File: config.mk
export PLATFORM = ihp-sg13g2
export DESIGN_NAME = alu_serial_logic
export DESIGN_NICKNAME = d
export VERILOG_FILES = /design/src/rtl/alu_pkg.sv /design/src/rtl/logic_slice.sv /design/src/rtl/alu_serial_logic.sv
export SDC_FILE = /design/constraint.sdc
export NUM_CORES = 1
export LEC_CHECK = 0
export BUFFER_PORTS_ARGS = -buffer_cell sg13g2_buf_2
export CAP_MARGIN = 20
export CORE_MARGIN = 20
export CORE_UTILIZATION = 57
export CTS_CLUSTER_DIAMETER = 200
export DETAILED_ROUTE_END_ITERATION = 16
export PLACE_DENSITY = 0.85
export SETUP_SLACK_MARGIN = 0.05
export SLEW_MARGIN = 40
export SYNTH_ARGS = -nofsm -noshare
export SYNTH_HDL_FRONTEND = slang
export SYNTH_SLANG_ARGS = --single-unit
File: constraint.sdc
create_clock -name clk -period 1.2 [get_ports clk]
set_clock_uncertainty 0.1 [all_clocks]
set_input_delay 0.06 -clock clk [delete_from_list [all_inputs] [get_ports clk]]
set_output_delay 0.06 -clock clk [all_outputs]
set_load 0.05 [all_outputs]
File: src/rtl/alu_pkg.sv
// Shared definitions for the serial logic unit: opcodes and FSM encoding.
package alu_pkg;

  typedef logic [1:0] op_t;

  localparam op_t OP_AND = 2'b00;
  localparam op_t OP_OR  = 2'b01;
  localparam op_t OP_XOR = 2'b10;
  localparam op_t OP_NOR = 2'b11;

  localparam logic [1:0] ST_IDLE = 2'd0;
  localparam logic [1:0] ST_RUN  = 2'd1;
  localparam logic [1:0] ST_DONE = 2'd2;

endpackage

File: src/rtl/logic_slice.sv
// Combinational CHUNK-bit bitwise evaluator shared by every serial step.
module logic_slice
  import alu_pkg::*;
#(
  parameter int CHUNK = 1
) (
  input  logic [CHUNK-1:0] a,
  input  logic [CHUNK-1:0] b,
  input  logic [1:0]       op,
  output logic [CHUNK-1:0] y
);

  always_comb begin
    y = '0;
    case (op)
      OP_AND:  y = a & b;
      OP_OR:   y = a | b;
      OP_XOR:  y = a ^ b;
      OP_NOR:  y = ~(a | b);
      default: y = '0;
    endcase
  end

endmodule

File: src/rtl/alu_serial_logic.sv
// Bit-serial AND/OR/XOR/NOR unit: one CHUNK per clock, LSB chunk first,
// result reassembled by shifting in from the MSB side. CHUNK must divide WIDTH.
module alu_serial_logic
  import alu_pkg::*;
#(
  parameter int WIDTH = 32,
  parameter int CHUNK = 1
) (
  input  logic             clk,
  input  logic             reset,
  input  logic             in_valid,
  output logic             in_ready,
  input  logic [WIDTH-1:0] a,
  input  logic [WIDTH-1:0] b,
  input  logic [1:0]       op,
  output logic             out_valid,
  input  logic             out_ready,
  output logic [WIDTH-1:0] out,
  output logic             zero
);

  localparam int NCHUNK = WIDTH / CHUNK;
  localparam int CW     = (NCHUNK > 1) ? $clog2(NCHUNK) : 1;
  localparam logic [CW-1:0] CNT_LOAD = CW'(NCHUNK - 1);

  logic [1:0]       r_state;
  logic [WIDTH-1:0] r_a;
  logic [WIDTH-1:0] r_b;
  op_t              r_op;
  logic [CW-1:0]    r_cnt;
  logic [WIDTH-1:0] r_res;
  logic             r_nz;

  logic [CHUNK-1:0] w_y;
  logic [WIDTH-1:0] w_res_shift;

  logic_slice #(
    .CHUNK(CHUNK)
  ) u_slice (
    .a  (r_a[CHUNK-1:0]),
    .b  (r_b[CHUNK-1:0]),
    .op (r_op),
    .y  (w_y)
  );

  // A single-chunk build has no older result bits to carry along.
  generate
    if (CHUNK == WIDTH) begin : g_full
      assign w_res_shift = w_y;
    end else begin : g_part
      assign w_res_shift = {w_y, r_res[WIDTH-1:CHUNK]};
    end
  endgenerate

  always_ff @(posedge clk) begin
    if (reset) begin
      r_state <= ST_IDLE;
      r_a     <= '0;
      r_b     <= '0;
      r_op    <= OP_AND;
      r_cnt   <= '0;
      r_res   <= '0;
      r_nz    <= 1'b0;
    end else begin
      case (r_state)
        ST_IDLE: begin
          if (in_valid) begin
            r_a     <= a;
            r_b     <= b;
            r_op    <= op;
            r_cnt   <= CNT_LOAD;
            r_res   <= '0;
            r_nz    <= 1'b0;
            r_state <= ST_RUN;
          end
        end
        ST_RUN: begin
          r_res <= w_res_shift;
          r_a   <= r_a >> CHUNK;
          r_b   <= r_b >> CHUNK;
          r_nz  <= r_nz | (|w_y);
          if (r_cnt == '0) begin
            r_state <= ST_DONE;
          end else begin
            r_cnt <= r_cnt - CW'(1);
          end
        end
        ST_DONE: begin
          if (out_ready) begin
            r_state <= ST_IDLE;
          end
        end
        default: r_state <= ST_IDLE;
      endcase
    end
  end

  // Gating with reset keeps in_ready low for the whole reset pulse.
  assign in_ready  = (r_state == ST_IDLE) && !reset;
  assign out_valid = (r_state == ST_DONE);
  assign out       = r_res;
  assign zero      = (r_state == ST_DONE) && !r_nz;

endmodule

==> results of run 1 <==
## kinds of logic after synthesis
| family | count (synthesis) | share of synthesized area |
|---|---|---|
| and+or+nand+nor | 256 | 0.2491 |
| DFF | 106 | 0.5048 |
| muxes | 63 | 0.1120 |
| AOI/OAI and AO/OA | 48 | 0.04926 |
| buffers and inverters | 45 | 0.08132 |
| xor gates and xnor gates | 2 | 0.002822 |
| other | 1 | 0.0007056 |
## per-layer routing
layer   vias to the layer above  GRT usage  share of wire
Metal5                        -          0              0
Metal3                       81     0.1279           0.39
Metal2                     2095     0.2517           0.58
Metal1                     2432          -              -
Metal4                        0  0.0002949          0.025
## path summary, 6_finish.rpt
kind	from	end	slack, ns	depth (start not counted)
max reg2reg	r_state[1]$_SDFFE_PP0P_	r_b[30]$_SDFFE_PP0P_	0.05	6
min reg2reg	r_b[14]$_SDFFE_PP0P_	r_b[14]$_SDFFE_PP0P_	0.22	2
max	r_state[1]$_SDFFE_PP0P_	r_b[30]$_SDFFE_PP0P_	0.05	6
min	op[1]	r_op[1]$_SDFFE_PP0P_	0.20	4
## synthesized netlist by cell type
master and number:
a21oi_1 8, a221oi_1 2, a22oi_1 34, and2_1 1, buf_1 12, buf_16 8, buf_2 9, buf_4 6
buf_8 9, dfrbpq_1 106, inv_1 1, mux2_1 58, mux2_2 5, nand2_1 7, nand2b_1 6, nand2b_2 1
nand3_1 1, nand3b_1 4, nand4_1 1, nor2_1 113, nor2_2 49, nor2b_1 4, nor2b_2 1, nor3_1 18
nor3_2 47, o21ai_1 4, or2_1 2, or2_2 1, tiehi 1, xnor2_1 2
## registers in the layout, indices dropped and copies added (netlist names)
register and count:
r_nz 1, r_op 2, r_state 2, out 32
r_b 32, r_a 32, r_cnt 5
## metrics by stage
step | instance area [µm²] | cells | hold WS [ns] | total power [mW]
2_1_floorplan | 11060 | 626 | 0.06576 | 6.495
3_3_place_gp | 11890 | 755 | 0.1520 | 6.643
3_5_place_dp | 11890 | 755 | 0.1585 | 6.716
4_1_cts | 13510 | 850 | 0.1894 | 8.730
5_1_grt | 13700 | 861 | 0.1954 | 9.074
6_report | 13700 | 861 | 0.1993 | 8.779
## critical path, stage by stage (launching register included)
cell,delay (ns)
dfrbpq_2,0.21
buf_1,0.09
nor2_2,0.11
buf_1,0.14
buf_2,0.14
nor2_1,0.07
nor3_1,0.14
## layout make-up
cell class	count	area, µm²	area share
Tie cell	106	769.3	0.05617
Inverter	1	5.443	0.0003975
Multi-Input combinational cell	369	4284	0.3128
Clock inverter	6	32.66	0.002385
Timing Repair Buffer	256	3016	0.2202
Sequential cell	106	5196	0.3794
Clock buffer	17	391.9	0.02862
## repair_timing
action,4_1_cts,5_1_grt
gates resized for setup,9,17
hold endpoints to repair,73,0
hold buffers,69,0
setup endpoints to repair,16,89
setup buffers,3,11
pin swaps,1,1
## power by group
group	internal [mW]	switching [mW]
registers	5.17	0.127
clock network	1.02	0.831
logic	0.857	0.777
==> out/summary.md, run 1 <==
Along the worst path, the maximum fanout reaches 7. Timing analysis after detailed placement gives a worst setup slack of 0.01894 ns. The minimum clock period works out to 1.146 ns. Input and output buffers added on the ports amount to 104. For the total setup violations reported at the end of the flow, the log shows 0.

CTS saw 106 sinks. Leaving out fill and tap cells, the most frequent cells in the layout are buf_2, nor2_1, tiehi, dfrbpq_1, dlygate4sd3_1. The initial antenna violation count was 0; the number of DRC markers after the initial detailed-route iteration was 238. The logs give 0.03040 mm² for the area enclosed by the die boundary and 0 for the number of nets still failing antenna checks after routing.

The final reports fail on max-fanout violations. In this run the cell area of the synthesized design comes to 0.01029 mm². For this block, the via count after detailed routing is 4608. The total CTS buffers is 17. Counting the fill cells in the layout gives 644. The total negative setup slack is 0 ns, and the tap cell count is 0. The critical path is of the reg -> reg type.

The synthesis warning total is 1, and the die outline height is 174.3 µm. The tools report the data arrival time of the critical path as 1.23 ns. The gate count after technology mapping was 521; the count of state elements after synthesis was 106.

The final standard cell utilization of the core is 0.7957. At the later pin of the worst-skew pair, clock insertion delay measures 0.33 ns. The tool flagged a number of max-cap violations equal to 0.

The relative slew slack came out at 0.8884. The part of the Yosys area used for sequential elements is 0.5048, and the leakage component of the power is 340.1 nW. The layout-stage area growth over the synthesis result was 33.12%. Across the VDD grid, the largest voltage drop is 6.952 mV. The logs give 0.5977 for the initial standard-cell utilization of the core and 12.31 mm for the wire length on Metal2. The average vias per placed instance came out at 5.352. The cell accounting for the most synthesized area is dfrbpq_1. The largest buffer count on any clock path came out at 2. TritonCTS built the clock tree.

For the via count of the first global-routing pass, the log shows 4874. The layout cell share with drive strength beyond 1 came out at 0.3159. Entering global routing, the biggest net connects 17 pins. The final worst-path setup slack came out at 0.05351 ns.

The boundary pin count came out at 105. The flow ran to the end, but the final reports show violations. Measured along the x axis, the die boundary spans 174.3 µm. Clock-pin slew was measured on the worst setup and hold paths at 0.04 ns. At the end of routability-driven placement, the weighted congestion stood at 0.5263. Setup repair after global routing could not meet its margin everywhere. Data on the critical path is required at its endpoint by 1.29 ns. The net count of the finished layout is 927. The first global-routing pass estimated 32.31 mm of wire. The total routing resource utilization after global routing was 0.09124. For this design the ratio of total power to cell area is 641.0 mW/mm². The max-fanout violation count is 1.

The tools report the half-perimeter wire length after placement as 14.92 mm. The total count of hold-check failures in the final report was 0. Clock tree synthesis selected as its root buffer the cell buf_4. For the number of iterations in the first detailed-routing pass, the log shows 4. The path class of the tightest hold or removal check is in -> reg.

At the pin with the least slew margin, the transition time is 0.2798 ns. STA classifies the critical path endpoint as a register. The portion of synthesized cell area occupied by the leading cell type is 0.5048.

The number of design rule violations left after detail routing was 0; the number of pins with negative max-slew slack in the final report was 0. After detailed routing, the Metal3 layer carries 8.226 mm of wire. Leftover overflow at the end of global routing: 0.

The number of distinct standard cells referenced by the synthesized netlist is 30. Dividing the synthesized area by the synthesized cell count gives 19.75 µm². The number of H-tree levels came out at 4. The final cycle utilization of the critical path is 0.9554, and the diode insertion count for antenna repair is 0. Dividing the detail-routed wire length by the instance count gives 24.47 µm. Ranked by total cell area, the synthesized netlist is headed by dfrbpq_1, mux2_1, nor2_1. Wire segments on Metal4 add up to 530 µm in the final route. The worst setup path is launched from a register. Leading cell type in the layout, fill and taps excluded: buf_2.

The run gives 0.8722 GHz as the maximum achievable frequency. The core region is 0.01721 mm². The cell row count is 34.

Summed over all layers, the routed wires come to 21.07 mm.
Power figures use the tool's default switching activity.
==> run 2: changes to the inputs <==
==> constraint.sdc (replaced) <==
create_clock -name clk -period 1.1 [get_ports clk]
set_clock_uncertainty 0.1 [all_clocks]
set_input_delay 0.055 -clock clk [delete_from_list [all_inputs] [get_ports clk]]
set_output_delay 0.055 -clock clk [all_outputs]
set_load 0.1 [all_outputs]
==> run 2 against run 1 <==
- largest cell class unchanged
- power increased by 18%
- maximum frequency decreased by 6.9%
- first-iteration DRC count increased by 74%
- the flow finishes with violations (max-fanout violations, negative setup slack)
- flip-flop and latch count unchanged
- die area unchanged
- highest routed layer is now Metal5
- via count increased by 13%
- routed wire length increased by 23%
- non-clock buffer count increased by 25
- worst setup slack got worse by 0.18 ns
==> out/summary.md, run 2 (synthesis results as in run 1) <==
The tools report the total routing resource utilization after global routing as 0.09981. The number of non-filler instances in the completed layout is 895, and the total setup violations reported at the end of the flow is 82. The worst setup path is launched from a register. The final standard cell utilization of the core is 0.8599.

Setup repair after global routing could not meet its margin everywhere. Leaving out fill and tap cells, the most frequent cells in the layout are buf_2, tiehi, dfrbpq_1, nor2_1, dlygate4sd3_1. The checks that failed: max-fanout violations, negative setup slack. The die outline height is 174.3 µm.

Total negative setup slack: -1.964 ns. The tools report the type of element capturing the critical path as a register. For the total non-filler cell area in the finished layout, the log shows 0.01480 mm². The clock latency at the later pin of the worst-skew pair is 0.34 ns.

The run gives 0 as the total count of hold-check failures in the final report. The run finished, with violations left. The total number of vias was 5210; the placer congestion estimate was 0.5264. Dividing the detail-routed wire length by the instance count gives 28.92 µm.

After the last flow step, the layout net total stands at 952. Timing analysis after detailed placement gives a worst setup slack of -0.05125 ns. For the number of pins with negative max-slew slack in the final report, the log shows 0.

The die covers 0.03040 mm². The run gives 2 as the largest buffer count on any clock path. The worst-case hold path end point is out[30]$_SDFFE_PP0P_. The via count of the first global-routing pass is 5082, and the number of H-tree levels is 4. The tools report the cell row count as 34.

The leading cell type in the layout, fill and taps excluded is buf_2. The analysis attributes to cell leakage a power of 311.7 nW. The clock net in this run drives a total of 106 sinks.

The leftover overflow at the end of global routing is 0, and the half-perimeter wire length after placement is 15.39 mm. The Metal4 wire length is 1.626 mm, and the tap cell count is 0. After layout, the minimum clock period comes to 1.231 ns. The tools report the power after layout as 10.36 mW. The uppermost layer routed was Metal5.

The maximum VDD drop came out at 7.137 mV. The initial standard-cell utilization of the core was 0.5977. After clock tree synthesis, the clock-pin slew on the worst setup and hold paths is 0.04 ns. In this run the register-to-register setup slack is -0.13 ns. 0 antenna diodes ended up in the layout. For this run, the detailed router's first-pass iteration total came to 4. The layout cell share with drive strength beyond 1 was 0.3654. The routed design has 25.88 mm of wire. For the pin with the worst max-slew slack, the measured transition is 0.3013 ns.

The maximum achievable frequency came out at 0.8125 GHz. The startpoint identified for the worst hold timing path is reset. The total Metal3 wirelength after detailed routing came out at 9.512 mm.

Path type of the worst min-delay path: in -> reg. The logs give 761 for the number of instances in the placed design and 35.48 mm for the first-pass GRT wire length. The relative slew slack was 0.8798; the layout-stage area growth over the synthesis result was 43.86%. The floorplan step set the die width to 174.3 µm. The count of cells along the worst register-to-register path is 8. In the routed design, unresolved DRC markers number 0. The tools report the largest net degree at the start of global routing as 17. The detail route stage leaves a number of antenna-violating nets equal to 0. After detailed placement, the total cell area comes to 0.01205 mm².

Fill cells in the final layout number 508. Critical-path maximum fanout: 8. The setup path with the least slack is of type reg -> reg.

The wire length on Metal2 was 14.73 mm. TritonCTS built the clock tree. For the initial antenna violation count, the log shows 0.

For this block, the initial DRC count from the detailed router was 414. The floorplan step defined a core boundary enclosing 0.01721 mm². At the worst endpoint, the required time is 1.18 ns. Data on the critical path arrives at its endpoint at 1.31 ns.

The startpoint of the worst-slack reg-to-reg timing path was r_state[1]$_SDFFE_PP0P_. The count of buffers added on input and output ports is 104. The tightest hold path in the finished design has a slack of 0.06179 ns.

Clock tree synthesis selected as its root buffer the cell buf_4. Boundary pin count: 105. The final cycle utilization of the critical path is 1.119. After detailed routing, the number of vias per cell comes to 5.821. Along the worst hold path, the cell count comes to 4.

Across the run, the number of max-cap violations was 0. For the max-fanout violation count, the log shows 1. In this run, CTS created clock tree buffers numbering 17.

For this design the ratio of total power to cell area is 699.8 mW/mm². The final worst-path setup slack is -0.1308 ns. The tools report the critical register-to-register path endpoint as r_b[4]$_SDFFE_PP0P_.
-- run 2: cell types whose count changed in the layout (fill, tap and decap cells not counted), sizes merged --
cell / previous run / this run
buf: 204 / 236
dlygate4sd3: 69 / 71
-- run 2: critical path: stages, from the launching register on --
cell	delay [ns]
dfrbpq_2	0.20
buf_1	0.09
buf_8	0.08
nor2_2	0.07
buf_2	0.10
buf_8	0.09
buf_8	0.08
nor2_1	0.08
nor3_2	0.17
-- run 2: report_power, final --
part / total [mW] / switching, mW / internal, mW
Sequential: 5.79 / 0.153 / 5.63
Combinational: 2.34 / 1.07 / 1.28
Clock: 2.23 / 1.02 / 1.21
Total: 10.4 / 2.24 / 8.12
-- run 2: area by class of cell --
class | instances | area [µm²] | area share
repair buffers | 281 | 3925 | 0.2652
multi-input cells | 369 | 4414 | 0.2983
clock inverters | 6 | 32.66 | 0.002207
tie cells | 106 | 769.3 | 0.05198
inverters | 1 | 5.443 | 0.0003678
flip-flops and latches | 106 | 5196 | 0.3511
clock buffers | 26 | 457.2 | 0.03089
-- run 2: what timing repair did --
action,in CTS,in global routing
gates resized for setup,57,63
pin swaps,8,43
setup buffers,11,20
hold buffers,71,0
endpoints found under the setup margin,85,106
hold endpoints to repair,70,0
-- run 2: layer usage --
layer	track usage	vias to the layer above
Metal5	0	-
Metal3	0.1328	199
Metal2	0.2841	2520
Metal1	-	2489
Metal4	0.0008847	2
-- run 2: how the worst max path moves through the flow --
stage                                 start              endpoint  slack [ns]  cells past startpoint
global placement    r_state[1]$_SDFFE_PP0P_  r_b[21]$_SDFFE_PP0P_        0.01                      6
CTS                 r_state[1]$_SDFFE_PP0P_                  zero       -0.06                      4
detailed placement  r_state[0]$_SDFFE_PP0P_  r_b[27]$_SDFFE_PP0P_       -0.05                      6
floorplan           r_state[1]$_SDFFE_PP0P_                  zero       -0.19                      3
finish              r_state[1]$_SDFFE_PP0P_   r_b[4]$_SDFFE_PP0P_       -0.13                      8
global route        r_state[1]$_SDFFE_PP0P_   r_b[4]$_SDFFE_PP0P_       -0.17                      8
==> run 3: changes to the inputs <==
- CORE_MARGIN: 20 -> not set
- TNS_END_PERCENT: not set -> 5
==> run 3 against run 2 <==
- the flow still finishes with violations (max-fanout violations, negative setup slack)
- power down 4.9%
- flip-flop and latch count did not move
- worst setup slack better by 0.080 ns
- routed wire length decreased by 20%
- clock power shrank 4%
- via count decreased by 10%
- worst hold slack improved by 0.13 ns
- sequential share of layout area grew 1.9 points
- cell area fell by 5.1%
- combinational power decreased by 18%
- sequential power is essentially flat
- critical path type unchanged
- largest cell class unchanged
==> out/summary.md, run 3 (synthesis results as in run 1) <==
The placed instances occupy a cell area of 0.01196 mm². The startpoint of the worst-slack reg-to-reg timing path is r_state[1]$_SDFFE_PP0P_. The final cycle utilization of the critical path is 1.046. The number of port buffers is 104, and the worst hold margin is 0.1895 ns. Across the placement rows, the number of tap cells is 0.

For the worst setup path, the data arrival time is 1.25 ns. The core box area was 0.01772 mm². For the clock latency at the later pin of the worst-skew pair, the log shows 0.33 ns.

The tools report the total clock sinks as 106. The critical path's most frequent cell was buf_8. The final worst-path setup slack was -0.05114 ns; the layout cell share with drive strength beyond 1 was 0.3449. The power density over the cells is 701.6 mW/mm². Setup repair after global routing could not meet its margin everywhere. Path type of the worst min-delay path: in -> reg.

The required arrival time at the worst endpoint was 1.20 ns. Setup violations remaining at the end of the flow were counted as 45. Horizontal die dimension: 169.3 µm. The launching element type of the critical path was a register. For the largest buffer count on any clock path, the log shows 2. At the pin with the least slew margin, the transition time is 0.2361 ns.

The number of instances in the placed design was 755; the layout-stage area growth over the synthesis result was 36.53%. For the power after layout, the log shows 9.854 mW. After detailed routing, the average wire length per cell comes to 24.09 µm. The routed layout has 4668 vias. The first global-routing pass estimated 32.11 mm of wire.

The final standard cell utilization of the core came out at 0.7927. Clock-pin slew was measured on the worst setup and hold paths at 0.04 ns. The diode insertion count for antenna repair was 0; the cell row count was 35.

In this run the worst path has a maximum fanout of 8. The critical path endpoint is r_b[25]$_SDFFE_PP0P_. For this design the static power due to leakage is 364.5 nW. The pre-antenna-repair detailed-routing pass consisted of 4 iterations. IR analysis of the VDD net gives a maximum drop of 12.95 mV. The count of cells in the finished layout, fillers not included, comes to 864.

The cell at the slowest stage of the critical path is dfrbpq_2. Global routing finished with a remaining overflow of 0. Before CTS, the worst setup slack after placement is -0.2971 ns. The minimum clock period was 1.151 ns; the initial standard-cell utilization of the core was 0.5806. The final layout contains 921 nets. The HPWL after detailed placement is 14.25 mm. Pin placement for this block handled 105 I/O pins.

The run gives 0.09738 as the total routing resource utilization after global routing. The via count of the first global-routing pass is 4819, and the register-to-register setup slack is -0.05 ns. The critical register-to-register path endpoint was r_b[25]$_SDFFE_PP0P_. The tools report the initial antenna violation count as 0.

Leaving out fill and tap cells, the most frequent cells in the layout are buf_2, nor2_1, tiehi, dfrbpq_1, dlygate4sd3_1. The number of DRC markers after the initial detailed-route iteration came out at 338. Routability-driven placement finished with a final weighted congestion of 0.5230.

For this run, design rule violations remaining after detail routing come to 0. The number of pins with negative max-slew slack in the final report is 0. Across the run, the number of max-cap violations was 0.

The type of element capturing the critical path was a register. TritonCTS built the clock tree. The run gives 0.9059 as the relative slew slack.

Tracing the worst setup path back leads to its startpoint at r_state[1]$_SDFFE_PP0P_. The delay of the slowest cell on the worst path works out to 0.20 ns. The kind of cell with the highest combined delay along the critical path is simple AND/OR/NAND/NOR gates.

Total non-filler cell area in the finished layout: 0.01405 mm². The die covers 0.02868 mm². Total count of hold-check failures in the final report: 0.

For this block, the routed nets add up to 20.81 mm of wire. The total negative setup slack was -1.053 ns; the largest net degree at the start of global routing was 17. The run finished, with violations left.

Leaving out fill and tap cells, the most frequent cell in the layout is buf_2. The count of nets left with antenna violations once routing finished came out at 0. The number of buffer and inverter instances along the worst setup path works out to 3. Timing would allow up to 0.8687 GHz. The cell sitting at the root of the clock tree is a buf_4.

Using the TritonRoute via totals, the vias-per-cell ratio works out to 5.403. The checks that failed: max-fanout violations, negative setup slack. The max-fanout violation count is 1, and the logic depth of the worst setup path including buffers is 7. The total CTS buffers was 17; the die outline height was 169.3 µm.

The H-tree was split into 4 levels. The critical path goes through buf_8 -> nand2b_2 -> buf_8 -> buf_16 -> mux2_1 -> nor2_2 -> nor3_2. The count of cells along the worst register-to-register path works out to 7.

Start-to-end type of the worst setup path: reg -> reg.
-- run 3: cell count changes in the layout (fill, tap and decap cells not counted), sizes merged --
cell	delta
dlygate4sd3	-2
buf	-29
-- run 3: how the worst min path moves through the flow --
stage,from,endpoint,cells past startpoint
floorplan,op[0],r_op[0]$_SDFFE_PP0P_,2
global placement,op[1],r_op[1]$_SDFFE_PP0P_,3
detailed placement,b[31],r_b[31]$_SDFFE_PP0P_,3
CTS,op[1],r_op[1]$_SDFFE_PP0P_,4
global route,a[31],r_a[31]$_SDFFE_PP0P_,4
finish,b[31],r_b[31]$_SDFFE_PP0P_,4
-- run 3: what timing repair did --
| item | 4_1_cts | 5_1_grt |
|---|---|---|
| pin swaps | 41 | 15 |
| hold buffers | 69 | 0 |
| setup buffers | 1 | 8 |
| endpoints found under the setup margin | 98 | 102 |
| resized for setup | 45 | 12 |
| hold endpoints to repair | 75 | 0 |
-- run 3: cell type report --
type                    count  area, µm²
flip-flops and latches    106       5196
multi-input cells         369       4353
fillers                   633       3672
repair buffers            250       3231
tie cells                 106      769.3
clock buffers              26      457.2
clock inverters             6      32.66
inverters                   1      5.443
-- run 3: tightest hold or removal path, stage by stage --
cell           delay, ns
dlygate4sd3_1       0.36
buf_2               0.08
a22oi_1             0.06
nor2_1              0.03
-- run 3: metal layers --
metal	up-vias	wire length (µm)	share of wire	GRT usage
Metal1	2426	-	-	-
Metal2	2110	12380	0.59	0.2772
Metal3	132	7705	0.37	0.1274
Metal4	0	726	0.035	0.002866
Metal5	-	0	0	0
-- run 3: report_power, final --
| group | internal, mW | switching, mW |
|---|---|---|
| logic | 1.04 | 0.888 |
| clock network | 1.21 | 0.949 |
| registers | 5.63 | 0.141 |
